[src/rtl/hazard_pkg.sv]
// Shared types and constants for the pipeline hazard controller.
package hazard_pkg;

  typedef enum logic [0:0] {
    StRun     = 1'b0,
    StLuStall = 1'b1
  } state_e;

  // Largest supported load latency; the longest stall is LoadLatMax + 1 cycles.
  localparam int unsigned LoadLatMax = 7;
  localparam int unsigned CntW       = 3;

  // cnt_t holds the remaining stall count; len_t holds a full stall length (up to 8).
  typedef logic [CntW-1:0] cnt_t;
  typedef logic [CntW:0]   len_t;

endpackage

[src/rtl/hazard_match.sv]
// Compares one destination register against both ID source registers.
module hazard_match #(
  parameter int unsigned RegAddrW = 5
) (
  input  logic                en_i,
  input  logic [RegAddrW-1:0] rd_i,
  input  logic [RegAddrW-1:0] rs_i,
  input  logic [RegAddrW-1:0] rt_i,
  output logic                match_o
);

  logic rd_nonzero;
  logic hit_rs;
  logic hit_rt;

  // Register 0 is hardwired, so a write to it can never create a dependency.
  assign rd_nonzero = |rd_i;
  assign hit_rs     = (rd_i == rs_i);
  assign hit_rt     = (rd_i == rt_i);
  assign match_o    = en_i & rd_nonzero & (hit_rs | hit_rt);

endmodule

[src/rtl/hazard_ctrl.sv]
// Pipeline hazard controller: load-use and branch-operand stalls, dmem freeze,
// taken-branch flush and a saturating stall-cycle counter.
module hazard_ctrl
  import hazard_pkg::*;
#(
  parameter int unsigned REG_ADDR_W   = 5,
  parameter int unsigned LOAD_LAT     = 1,
  parameter bit          BRANCH_IN_ID = 1'b1,
  parameter int unsigned PERF_W       = 32
) (
  input  logic                  clk_i,
  input  logic                  rst_i,
  input  logic [REG_ADDR_W-1:0] if_id_rs_i,
  input  logic [REG_ADDR_W-1:0] if_id_rt_i,
  input  logic                  branch_i,
  input  logic                  branch_taken_i,
  input  logic                  id_ex_mem_read_i,
  input  logic                  id_ex_reg_write_i,
  input  logic [REG_ADDR_W-1:0] id_ex_rd_i,
  input  logic                  ex_mem_mem_read_i,
  input  logic [REG_ADDR_W-1:0] ex_mem_rd_i,
  input  logic                  dmem_stall_i,
  output logic                  pc_write_o,
  output logic                  if_id_write_o,
  output logic                  id_ex_bubble_o,
  output logic                  freeze_o,
  output logic                  if_id_flush_o,
  output logic [PERF_W-1:0]     stall_cnt_o
);

  localparam int unsigned LoadLatClamped =
      (LOAD_LAT > LoadLatMax) ? LoadLatMax : ((LOAD_LAT < 1) ? 1 : LOAD_LAT);
  localparam len_t LoadLatLen = len_t'(LoadLatClamped);

  state_e            state_q, state_d;
  cnt_t              cnt_q, cnt_d;
  logic [PERF_W-1:0] perf_q, perf_d;

  logic ld_ex_hit;
  logic alu_ex_hit;
  logic ld_mem_hit;
  logic br_chk;
  logic br_hit;
  len_t stall_len;
  cnt_t stall_rem;

  hazard_match #(
    .RegAddrW (REG_ADDR_W)
  ) u_match_ld_ex (
    .en_i    (id_ex_mem_read_i),
    .rd_i    (id_ex_rd_i),
    .rs_i    (if_id_rs_i),
    .rt_i    (if_id_rt_i),
    .match_o (ld_ex_hit)
  );

  hazard_match #(
    .RegAddrW (REG_ADDR_W)
  ) u_match_alu_ex (
    .en_i    (id_ex_reg_write_i & ~id_ex_mem_read_i),
    .rd_i    (id_ex_rd_i),
    .rs_i    (if_id_rs_i),
    .rt_i    (if_id_rt_i),
    .match_o (alu_ex_hit)
  );

  hazard_match #(
    .RegAddrW (REG_ADDR_W)
  ) u_match_ld_mem (
    .en_i    (ex_mem_mem_read_i),
    .rd_i    (ex_mem_rd_i),
    .rs_i    (if_id_rs_i),
    .rt_i    (if_id_rt_i),
    .match_o (ld_mem_hit)
  );

  assign br_chk = BRANCH_IN_ID & branch_i;
  assign br_hit = br_chk & (alu_ex_hit | ld_mem_hit);

  // A branch consuming a load needs one extra cycle beyond the plain load-use gap.
  assign stall_len = ld_ex_hit ? (LoadLatLen + len_t'(br_chk)) : len_t'(1);
  assign stall_rem = cnt_t'(stall_len - len_t'(1));

  always_comb begin
    state_d        = state_q;
    cnt_d          = cnt_q;
    pc_write_o     = 1'b1;
    if_id_write_o  = 1'b1;
    id_ex_bubble_o = 1'b0;
    freeze_o       = 1'b0;
    if_id_flush_o  = 1'b0;

    if (rst_i) begin
      pc_write_o     = 1'b0;
      if_id_write_o  = 1'b0;
      id_ex_bubble_o = 1'b1;
      state_d        = StRun;
      cnt_d          = '0;
    end else if (dmem_stall_i) begin
      // Everything holds; hazards are re-evaluated once memory is ready.
      freeze_o      = 1'b1;
      pc_write_o    = 1'b0;
      if_id_write_o = 1'b0;
    end else begin
      unique case (state_q)
        StRun: begin
          if (ld_ex_hit || br_hit) begin
            pc_write_o     = 1'b0;
            if_id_write_o  = 1'b0;
            id_ex_bubble_o = 1'b1;
            if (stall_len > len_t'(1)) begin
              state_d = StLuStall;
              cnt_d   = stall_rem;
            end
          end else begin
            if_id_flush_o = branch_taken_i;
          end
        end
        StLuStall: begin
          pc_write_o     = 1'b0;
          if_id_write_o  = 1'b0;
          id_ex_bubble_o = 1'b1;
          if (cnt_q <= cnt_t'(1)) begin
            state_d = StRun;
            cnt_d   = '0;
          end else begin
            cnt_d = cnt_q - cnt_t'(1);
          end
        end
      endcase
    end
  end

  always_comb begin
    perf_d = perf_q;
    if (!pc_write_o && !(&perf_q)) begin
      perf_d = perf_q + PERF_W'(1);
    end
  end

  always_ff @(posedge clk_i) begin
    if (rst_i) begin
      state_q <= StRun;
      cnt_q   <= '0;
      perf_q  <= '0;
    end else begin
      state_q <= state_d;
      cnt_q   <= cnt_d;
      perf_q  <= perf_d;
    end
  end

  assign stall_cnt_o = perf_q;

endmodule

[config.mk]
export PLATFORM = asap7
export DESIGN_NAME = hazard_ctrl
export DESIGN_NICKNAME = d
export VERILOG_FILES = /design/src/rtl/hazard_pkg.sv /design/src/rtl/hazard_match.sv /design/src/rtl/hazard_ctrl.sv
export SDC_FILE = /design/constraint.sdc
export NUM_CORES = 1
export LEC_CHECK = 0
export ABC_AREA = 1
export BUFFER_PORTS_ARGS = -buffer_cell BUFx4_ASAP7_75t_R
export CAP_MARGIN = 10
export CORE_MARGIN = 2
export CORE_UTILIZATION = 45
export CORNER = TC
export CTS_CLUSTER_DIAMETER = 40
export DETAILED_ROUTE_END_ITERATION = 6
export GPL_TIMING_DRIVEN = 0
export PLACE_DENSITY = 0.75
export SYNTH_ARGS = -nofsm -noshare
export SYNTH_HDL_FRONTEND = slang
export SYNTH_SLANG_ARGS = --single-unit
[constraint.sdc]
# times in ps, capacitances in fF
create_clock -name clk_i -period 310 [get_ports clk_i]
set_input_delay 46.5 -clock clk_i [delete_from_list [all_inputs] [get_ports clk_i]]
set_output_delay 46.5 -clock clk_i [all_outputs]
set_load 1 [all_outputs]
==> results of run 1 <==
-- sequential cells by signal (all words and copies together) (netlist names) --
name         count
stall_cnt_o     32
cnt_q            3
state_q          1
-- per-stage QoR --
stage | instance area, um^2 | hold slack, ps
2_1_floorplan | 45.74 | 69.26
3_3_place_gp | 54.27 | 70.61
3_5_place_dp | 54.27 | 71.27
4_1_cts | 58.48 | 11.68
5_1_grt | 60.51 | 9.990
6_report | 60.51 | 11.50
-- worst paths after layout --
| kind | to | slack, ps | cells past startpoint |
|---|---|---|---|
| setup reg to reg | stall_cnt_o[14] | -3 | 12 |
| hold reg to reg | stall_cnt_o[8] | 69 | 3 |
| setup / recovery | stall_cnt_o[14] | -3 | 12 |
| hold / removal | stall_cnt_o[19] | 12 | 2 |
-- repair_timing --
action                     4_1_cts  5_1_grt
gates resized for setup         23       23
setup buffers                   26       12
pin swaps                       18       17
hold buffers                     0        0
gates cloned                     1        2
setup endpoints to repair       34       27
-- layer usage --
layer  GRT usage (%)  vias up  part of all wire (%)
M2             13.07     1847                    39
M7                 0        -                     0
M4             2.483       34                   8.6
M3             12.58      149                    49
M1                 -     1390                     -
M5             1.250        0                   2.8
M6                 0        0                     0
-- layout by cell type, fill, tap and decap left out, types with 2 or more instances in the layout --
cell type and count:
OAI21x1 35, AND2x4 12, XNOR2x2 16, INVx2 5, NAND2x1 19, XOR2x2 26, AO21x1 4, NAND2x2 4
OA21x2 5, OR3x1 2, AOI21x1 25, BUFx12f 4, BUFx4 52, OR2x2 2, BUFx3 38, AND2x2 17
NOR3x1 6, BUFx2 12, AND4x1 3, DFFHQNx1 35, BUFx6f 5, INVx1 46, BUFx4f 10, NOR2x2 13
NAND3x1 21, AND3x1 9, NOR2x1 50
-- power groups by stage --
| stage | Sequential, mW | Clock (mW) | Combinational [mW] |
|---|---|---|---|
| after floorplan | 0.156 | 0 | 0.0770 |
| after global placement | 0.157 | 0 | 0.107 |
| after detailed placement | 0.157 | 0 | 0.108 |
| after CTS | 0.150 | 0.0827 | 0.121 |
| after global routing | 0.150 | 0.0872 | 0.133 |
| final | 0.150 | 0.0833 | 0.127 |
-- logic make-up after synthesis --
logic type,after synthesis,share of synthesized area [%]
and+or+nand+nor,160,37.11
AOI/OAI and AO/OA,71,17.72
DFF,36,22.95
xor gates and xnor gates,42,14.73
buffers and inverters,64,7.491
-- worst register-to-register path, stage delays in order (launching register included) --
cell and delay, ps:
DFFHQNx1 68, NOR2x1 23, NAND2x1 20, NOR2x2 17, NAND2x2 18, NOR2x2 14
AND3x4 29, NAND2x2 15, OAI21x1 21, BUFx6f 28, BUFx12f 21, AND2x4 19
NOR2x2 9
-- area by class of cell --
cell class	instances	area (um^2)
Timing Repair Buffer	103	10.53
Sequential cell	36	10.51
Multi-Input combinational cell	273	32.86
Buffer	12	1.487
Clock buffer	7	0.6415
Fill cell	512	36.60
Inverter	51	2.304
Tap cell	72	2.100
Clock inverter	1	0.07290
==> run metrics, run 1 <==
status=finished with violations; failing checks=negative setup slack; Power Total=0.3604 mW; CP top delay family=simple AND/OR/NAND/NOR gates; reg2reg start=stall_cnt_o[4]; Mapped Area=45.74 um^2; Post-synth ARST share=0%; die area=198.3 um^2; clock network power share=23.1%; DR pass1 iterations=4; Sw Share=31.24%; clk buf depth=2; CP Capture Type=flop; vias per cell=6.162; leakage=60.17 nW; slowest CP cell=DFFHQNx1; Yosys cell types=26; worst-path fanout max=5; Fin. Hold Viols=0; Die Width=14.08 um; startpoint types=flop; final setup TNS=-7.413 ps; WL/cell=1.827 um; htree depth=2; post-synthesis net count=401; actual slew at the worst max-slew pin=81.01 ps; M2 Wirelength=398 um; M3 routed wirelength=499 um; starting density of the core=47.10%; Residual DRC=0; post-route minimum period=312.9 ps; IO buf count=63; final net count=510; register bit total from synthesis=36; Post-DP HPWL=792.6 um; worst setup margin=-2.916 ps; area leader, netlist=DFFHQNx1; drt initial violations=45; M4 wire len=87 um; Worst Setup SP=stall_cnt_o[4]; register area share after synthesis=22.95%; Yosys Warn Count=1; fin crit share=100.9%; ys flop type=DFFHQNx1; global-route wire length before repair=1.587 mm; cell mode on critical path=NOR2x2; peak supply drop=2201 uV; synth-to-layout area growth=32.29%; gr ovfl total=0; chip height=14.08 um; later-pin clock latency in the skew report=55 ps; synthesized area per cell=0.1226 um^2; placer congestion estimate=0.5374; Int Pwr=0.2477 mW; clock skew=6.265 ps; Slew HR=74.68%; HP Class=input port to flop; unrepaired setup endpoints after global routing=true; Synth Instances=373; Yosys top cell area share=22.95%; Final ANT Viol Nets=0; final setup vio count=7; CP Data Required Time=353 ps; Overall Global Routing Usage=6.070%; highest clock rate=3.196 GHz; max incr delay on CP=68 ps; Placed Cells=508; number of max-cap violations=0; CTS sink count=36; share of cells above drive strength 1=47.00%; sequential share of power=41.5%; WS Path Type=flop to flop; Hold Startpoint=rst_i; Non-Filler Instances=555; n_diodes=0; critical path cell sequence=NOR2x1 -> NAND2x1 -> NOR2x2 -> NAND2x2 -> NOR2x2 -> AND3x4 -> NAND2x2 -> OAI21x1 -> BUFx6f -> BUFx12f -> AND2x4 -> NOR2x2; number of global-route vias before repair=3363; synth top area cells=DFFHQNx1 (23%), NOR2x1 (9.8%), XOR2x2 (9.1%), OAI21x1 (8.9%), NAND3x1 (7.7%); Comb pwr share=35.3%; fin util=62.31%; clock-pin slew on the worst setup and hold paths=37 ps; pins over their slew limit=0; CP bufs+invs=2; CTS buffer count=5; CTS tree=built; CORE AREA=97.10 um^2; CP Data Arrival Time=356 ps; Pwr Density=5956 mW/mm^2; P_sw=0.1126 mW; CTS root buf=BUFx2; top cells by count, synth=NOR2x1 (51), INVx1 (47), DFFHQNx1 (36); count leader, synth=NOR2x1; IO Pins=65; largest net degree at the start of global routing=12; via count=3420; total wire length=1.014 mm; worst slack, placed=-69.27 ps; Site Rows=36
Power figures use the tool's default switching activity.
==> run 2, diff against run 1 <==
--- a/config.mk
+++ b/config.mk
@@ -5,7 +5,6 @@
 export SDC_FILE = /design/constraint.sdc
 export NUM_CORES = 1
 export LEC_CHECK = 0
-export ABC_AREA = 1
 export BUFFER_PORTS_ARGS = -buffer_cell BUFx4_ASAP7_75t_R
 export CAP_MARGIN = 10
 export CORE_MARGIN = 2
@@ -14,7 +13,7 @@
 export CTS_CLUSTER_DIAMETER = 40
 export DETAILED_ROUTE_END_ITERATION = 6
 export GPL_TIMING_DRIVEN = 0
-export PLACE_DENSITY = 0.75
+export PLACE_DENSITY = 0.78
 export SYNTH_ARGS = -nofsm -noshare
 export SYNTH_HDL_FRONTEND = slang
 export SYNTH_SLANG_ARGS = --single-unit
==> run metrics, run 2 <==
clk buf depth=2 (unchanged); clock skew=6.106 ps (was 6.265 ps); Pwr Density=5664 mW/mm^2 (was 5956 mW/mm^2); top cells by count, synth=INVx1 (40), DFFHQNx1 (36), OR3x1 (25) (was NOR2x1 (51), INVx1 (47), DFFHQNx1 (36)); register bit total from synthesis=36 (unchanged); total wire length=940 um (was 1.014 mm); n_diodes=0 (unchanged); Mapped Area=34.22 um^2 (was 45.74 um^2); CP Data Required Time=350 ps (was 353 ps); pins over their slew limit=0 (unchanged); Site Rows=31 (was 36); final net count=414 (was 510); Hold Startpoint=rst_i (unchanged); WS Path Type=flop to flop (unchanged); worst slack, placed=-82.89 ps (was -69.27 ps); Post-DP HPWL=629.3 um (was 792.6 um); Worst Setup SP=stall_cnt_o[7] (was stall_cnt_o[4]); Fillers=350 (was 512); Final Cell Area=50.43 um^2 (was 60.51 um^2); most common library cell in the layout ignoring fill and taps=BUFx3 (was BUFx4); worst-path fanout max=4 (was 5); placed standard-cell area=42.91 um^2 (was 54.27 um^2); IO buf count=62 (was 63); reg2reg start=stall_cnt_o[7] (was stall_cnt_o[4]); number of global-route vias before repair=2855 (was 3363); post-synthesis net count=301 (was 401); chip height=12.72 um (was 14.08 um); Die Width=12.72 um (was 14.08 um); synthesized area per cell=0.1253 um^2 (was 0.1226 um^2); vias per cell=6.835 (was 6.162); CP Capture Type=flop (unchanged); register area share after synthesis=30.68% (was 22.95%); unrepaired setup endpoints after global routing=true (unchanged); Synth Instances=273 (was 373); multi-input logic area=21.65 um^2 (was 32.86 um^2); global-route wire length before repair=1.398 mm (was 1.587 mm); CP Data Arrival Time=372 ps (was 356 ps); CTS sink count=36 (unchanged); gr ovfl total=0 (unchanged); HP Class=input port to flop (unchanged); Final ANT Viol Nets=0 (unchanged); Hold Slack=12.39 ps (was 11.50 ps); actual slew at the worst max-slew pin=66.24 ps (was 81.01 ps); final setup TNS=-363.8 ps (was -7.413 ps); Fin. Hold Viols=0 (unchanged); Power Total=0.2856 mW (was 0.3604 mW); placer congestion estimate=0.5342 (was 0.5374); peak supply drop=2319 uV (was 2201 uV); largest net degree at the start of global routing=12 (unchanged); Reg area=10.50 um^2 (was 10.51 um^2); synth-to-layout area growth=47.38% (was 32.29%); die area=161.8 um^2 (was 198.3 um^2); WL/cell=2.094 um (was 1.827 um); failing checks=negative setup slack (unchanged); Yosys Warn Count=1 (unchanged); Yosys top cell area share=30.68% (was 22.95%); status=finished with violations (unchanged); final setup vio count=33 (was 7); count leader, synth=INVx1 (was NOR2x1); clock-pin slew on the worst setup and hold paths=38 ps (was 37 ps); CTS buffer count=5 (unchanged); number of max-cap violations=0 (unchanged); share of cells above drive strength 1=50.13% (was 47.00%); startpoint types=flop (unchanged); Residual DRC=0 (unchanged); most frequent cells in the layout=BUFx3 (44), INVx1 (39), BUFx4 (39) (was BUFx4 (52), NOR2x1 (50), INVx1 (46)); Slew HR=79.30% (was 74.68%); DR pass1 iterations=3 (was 4); leakage=57.58 nW (was 60.17 nW); Overall Global Routing Usage=6.516% (was 6.070%); synth top area cells=DFFHQNx1 (31%), OAI21x1 (7.2%), OR3x1 (6.4%), OR5x1 (5.5%), XNOR2x2 (5.2%) (was DFFHQNx1 (23%), NOR2x1 (9.8%), XOR2x2 (9.1%), OAI21x1 (8.9%), NAND3x1 (7.7%)); Largest register FFs=32 (unchanged); Post-synth ARST share=0% (unchanged); later-pin clock latency in the skew report=55 ps (about the same); IO Pins=65 (unchanged); htree depth=2 (unchanged); CTS tree=built (unchanged); Yosys cell types=30 (was 26); area leader, netlist=DFFHQNx1 (unchanged); drt initial violations=78 (was 45); worst setup margin=-21.62 ps (was -2.916 ps); via count=3069 (was 3420); ys flop type=DFFHQNx1 (unchanged); highest clock rate=3.016 GHz (was 3.196 GHz); post-route minimum period=331.6 ps (was 312.9 ps); CTS root buf=BUFx2 (unchanged); fin crit share=107.0% (was 100.9%); starting density of the core=47.32% (was 47.10%); CORE AREA=72.32 um^2 (was 97.10 um^2)
==> run 2: cell types whose count changed after synthesis, moves of 13 or more <==
| cell | delta |
|---|---|
| OR3x1 | +23 |
| NOR2x1 | -44 |
| NAND2x1 | -16 |
| OR5x1 | +16 |
| OAI21x1 | -14 |
| NAND3x1 | -21 |
| AOI21x1 | -13 |
| OR4x1 | +16 |
| AND2x2 | -25 |
| XOR2x2 | -16 |
==> run 2: path summary, 6_finish.rpt <==
path                                         to  slack, ps  depth (start not counted)
worst max register to register  stall_cnt_o[31]        -22                          8
worst min register to register         cnt_q[2]         60                          1
worst max-delay path            stall_cnt_o[31]        -22                          8
worst min-delay path             stall_cnt_o[7]         12                          2
==> run 2: cells by family (layout without fill, tap and decap cells) <==
logic type,after synthesis,in the layout,synth area share (%)
flops,36,36,30.68
compound gates,69,69,23.73
simple gates,89,89,26.33
xor+xnor,21,21,9.842
buf+inv,58,172,9.416
==> run 2: layout make-up <==
class | count | area share, %
Tap cell | 62 | 3.585
Buffer | 15 | 3.325
Clock inverter | 1 | 0.1446
Inverter | 40 | 3.498
Timing Repair Buffer | 109 | 24.43
Multi-Input combinational cell | 179 | 42.93
Clock buffer | 7 | 1.272
Sequential cell | 36 | 20.82
==> run 2: where the power goes <==
group	internal (mW)	total, mW	leakage, nW	switching, mW
logic	0.0385	0.0644	48.9	0.0258
clock network	0.0344	0.0830	0.793	0.0486
registers	0.138	0.138	7.89	0.000607
total	0.211	0.286	57.6	0.0750
==> run 2: what timing repair did <==
item,CTS,global route
endpoints found under the setup margin,35,35
cloned,2,0
hold buffers,0,0
pin swaps,39,39
setup buffers,26,19
gates resized for setup,54,20
==> run 2: worst max-delay path: stages (launching register included) <==
cell and delay [ps]:
DFFHQNx1 69, OR4x1 51, OR4x1 47, BUFx3 27, OR2x6 28, BUFx6f 18
OR5x1 38, OA21x2 27, NOR2x1 9
==> run 2: layer usage <==
| layer | GRT usage (%) | wire [um] |
|---|---|---|
| M7 | 0 | 0 |
| M2 | 12.88 | 321 |
| M3 | 14.09 | 492 |
| M4 | 2.184 | 81 |
| M6 | 0 | 0 |
| M5 | 2.338 | 45 |
==> run 2: through the flow <==
step	util, %	instances
final	69.74	449
after global routing	69.74	449
after CTS	66.49	432
after detailed placement	59.33	397
after global placement	59.33	397
after floorplan	-	273
==> run 3, diff against run 2 <==
--- a/config.mk
+++ b/config.mk
@@ -12,6 +12,7 @@
 export CORNER = TC
 export CTS_CLUSTER_DIAMETER = 40
 export DETAILED_ROUTE_END_ITERATION = 6
+export GPL_ROUTABILITY_DRIVEN = 0
 export GPL_TIMING_DRIVEN = 0
 export PLACE_DENSITY = 0.78
 export SYNTH_ARGS = -nofsm -noshare
==> constraint.sdc (replaced) <==
# times in ps, capacitances in fF
create_clock -name clk_i -period 300 [get_ports clk_i]
set_input_delay 45 -clock clk_i [delete_from_list [all_inputs] [get_ports clk_i]]
set_output_delay 45 -clock clk_i [all_outputs]
set_load 1 [all_outputs]
==> run metrics, run 3 (synthesis results as in run 2) <==
Final Cell Area=49.97 um^2 (was 50.43 um^2); global-route wire length before repair=1.381 mm (was 1.398 mm); final net count=413 (was 414); CP bufs+invs=2 (unchanged); CP top delay family=simple AND/OR/NAND/NOR gates (unchanged); peak supply drop=1751 uV (was 2319 uV); Hold Slack=15.70 ps (was 12.39 ps); pins over their slew limit=0 (unchanged); Slew HR=79.27% (was 79.30%); Site Rows=31 (unchanged); Pwr Density=5857 mW/mm^2 (was 5664 mW/mm^2); IO buf count=62 (unchanged); M3 routed wirelength=445 um (was 492 um); largest net degree at the start of global routing=12 (unchanged); clock-pin slew on the worst setup and hold paths=35 ps (was 38 ps); failing checks=negative setup slack (unchanged); post-route minimum period=323.7 ps (was 331.6 ps); CTS tree=built (unchanged); drt initial violations=61 (was 78); number of max-cap violations=0 (unchanged); fin crit share=107.9% (was 107.0%); CTS buffer count=5 (unchanged); IO Pins=65 (unchanged); chip height=12.72 um (unchanged); Die Width=12.72 um (unchanged); max incr delay on CP=64 ps (was 69 ps); worst slack, placed=-81.62 ps (was -82.89 ps); number of global-route vias before repair=2814 (was 2855); M2 Wirelength=317 um (was 321 um); gr ovfl total=0 (unchanged); WS Path Type=flop to flop (unchanged); final setup vio count=33 (unchanged); Fin. Hold Viols=0 (unchanged); slowest CP cell=DFFHQNx1 (unchanged); Overall Global Routing Usage=6.422% (was 6.516%); critical path cell sequence=OR4x1 -> OR4x1 -> BUFx6f -> BUFx6f -> OR3x2 -> NAND2x1 -> OA21x2 -> OA21x2 (was OR4x1 -> OR4x1 -> BUFx3 -> OR2x6 -> BUFx6f -> OR5x1 -> OA21x2 -> NOR2x1); status=finished with violations (unchanged); actual slew at the worst max-slew pin=66.35 ps (was 66.24 ps); M4 wire len=105 um (was 81 um); HP Class=input port to flop (unchanged); starting density of the core=47.32% (unchanged); most frequent cells in the layout=BUFx3 (45), INVx1 (39), BUFx4 (39) (was BUFx3 (44), INVx1 (39), BUFx4 (39)); CTS root buf=BUFx2 (unchanged); htree depth=2 (unchanged); synth-to-layout area growth=46.02% (was 47.38%); clock skew=6.881 ps (was 6.106 ps); Residual DRC=0 (unchanged); uppermost layer routed=M5 (unchanged); via count=3016 (was 3069); most common library cell in the layout ignoring fill and taps=BUFx3 (unchanged); CTS sink count=36 (unchanged); Largest register FFs=32 (unchanged); die area=161.8 um^2 (unchanged); CORE AREA=72.32 um^2 (unchanged); Power Total=0.2926 mW (was 0.2856 mW); Final ANT Viol Nets=0 (unchanged); leakage=56.27 nW (was 57.58 nW); clk buf depth=2 (unchanged); WL/cell=2.013 um (was 2.094 um); n_diodes=0 (unchanged); later-pin clock latency in the skew report=54 ps (was 55 ps); worst setup margin=-23.75 ps (was -21.62 ps); unrepaired setup endpoints after global routing=true (unchanged); share of cells above drive strength 1=49.48% (was 50.13%); placed standard-cell area=43.17 um^2 (was 42.91 um^2); CP Data Arrival Time=367 ps (was 372 ps); total wire length=902 um (was 940 um); startpoint types=flop (unchanged); fin util=69.09% (was 69.74%); vias per cell=6.732 (was 6.835); CP Capture Type=flop (unchanged); Fillers=350 (unchanged); Hold-fix buffers, CTS=0 (unchanged); highest clock rate=3.089 GHz (was 3.016 GHz); DR pass1 iterations=3 (unchanged); worst-path fanout max=5 (was 4); Post-DP HPWL=634.4 um (was 629.3 um); CP Data Required Time=343 ps (was 350 ps)
## run 3: cell count changes in the layout (fill, tap and decap cells not counted), sizes merged
| cell | delta |
|---|---|
| BUF | -1 |
## run 3: timing repair
item	CTS	global route
endpoints found under the setup margin	35	35
cloned	0	1
setup buffers	26	19
resized for setup	51	10
pin swaps	35	25
## run 3: layout make-up
type                            count  area, um^2  area share (%)
Multi-Input combinational cell    179       21.58           43.19
Timing Repair Buffer              108       11.93           23.87
Buffer                             15       1.677           3.356
Tap cell                           62       1.808           3.618
Clock inverter                      1     0.07290          0.1459
Sequential cell                    36       10.50           21.01
Clock buffer                        7      0.6415           1.284
Inverter                           40       1.764           3.531
## run 3: final timing paths
check | start | endpoint | slack [ps] | cells after the start
worst max-delay path | stall_cnt_o[5] | stall_cnt_o[23] | -24 | 8
worst min-delay path | rst_i | stall_cnt_o[7] | 16 | 2
worst max register to register | stall_cnt_o[5] | stall_cnt_o[23] | -24 | 8
worst min register to register | cnt_q[2] | cnt_q[2] | 60 | 1
## run 3: report_power, final
part           switching [mW]  leakage (nW)  internal (mW)
sequential           0.000602          7.89          0.142
combinational          0.0266          47.6         0.0391
clock                  0.0485         0.793         0.0355
total                  0.0757          56.3          0.217
## run 3: metal layers
layer	GRT usage [%]	up-vias
M1	-	1198
M5	1.791	0
M7	0	-
M3	13.11	204
M4	3.034	38
M6	0	0
M2	13.25	1576
## run 3: per-stage QoR
step                setup TNS (ps)  instances
floorplan                   -844.4        273
global placement             -1726        397
detailed placement           -1754        397
CTS                         -945.0        430
global route                -743.4        448
finish                      -504.0        448
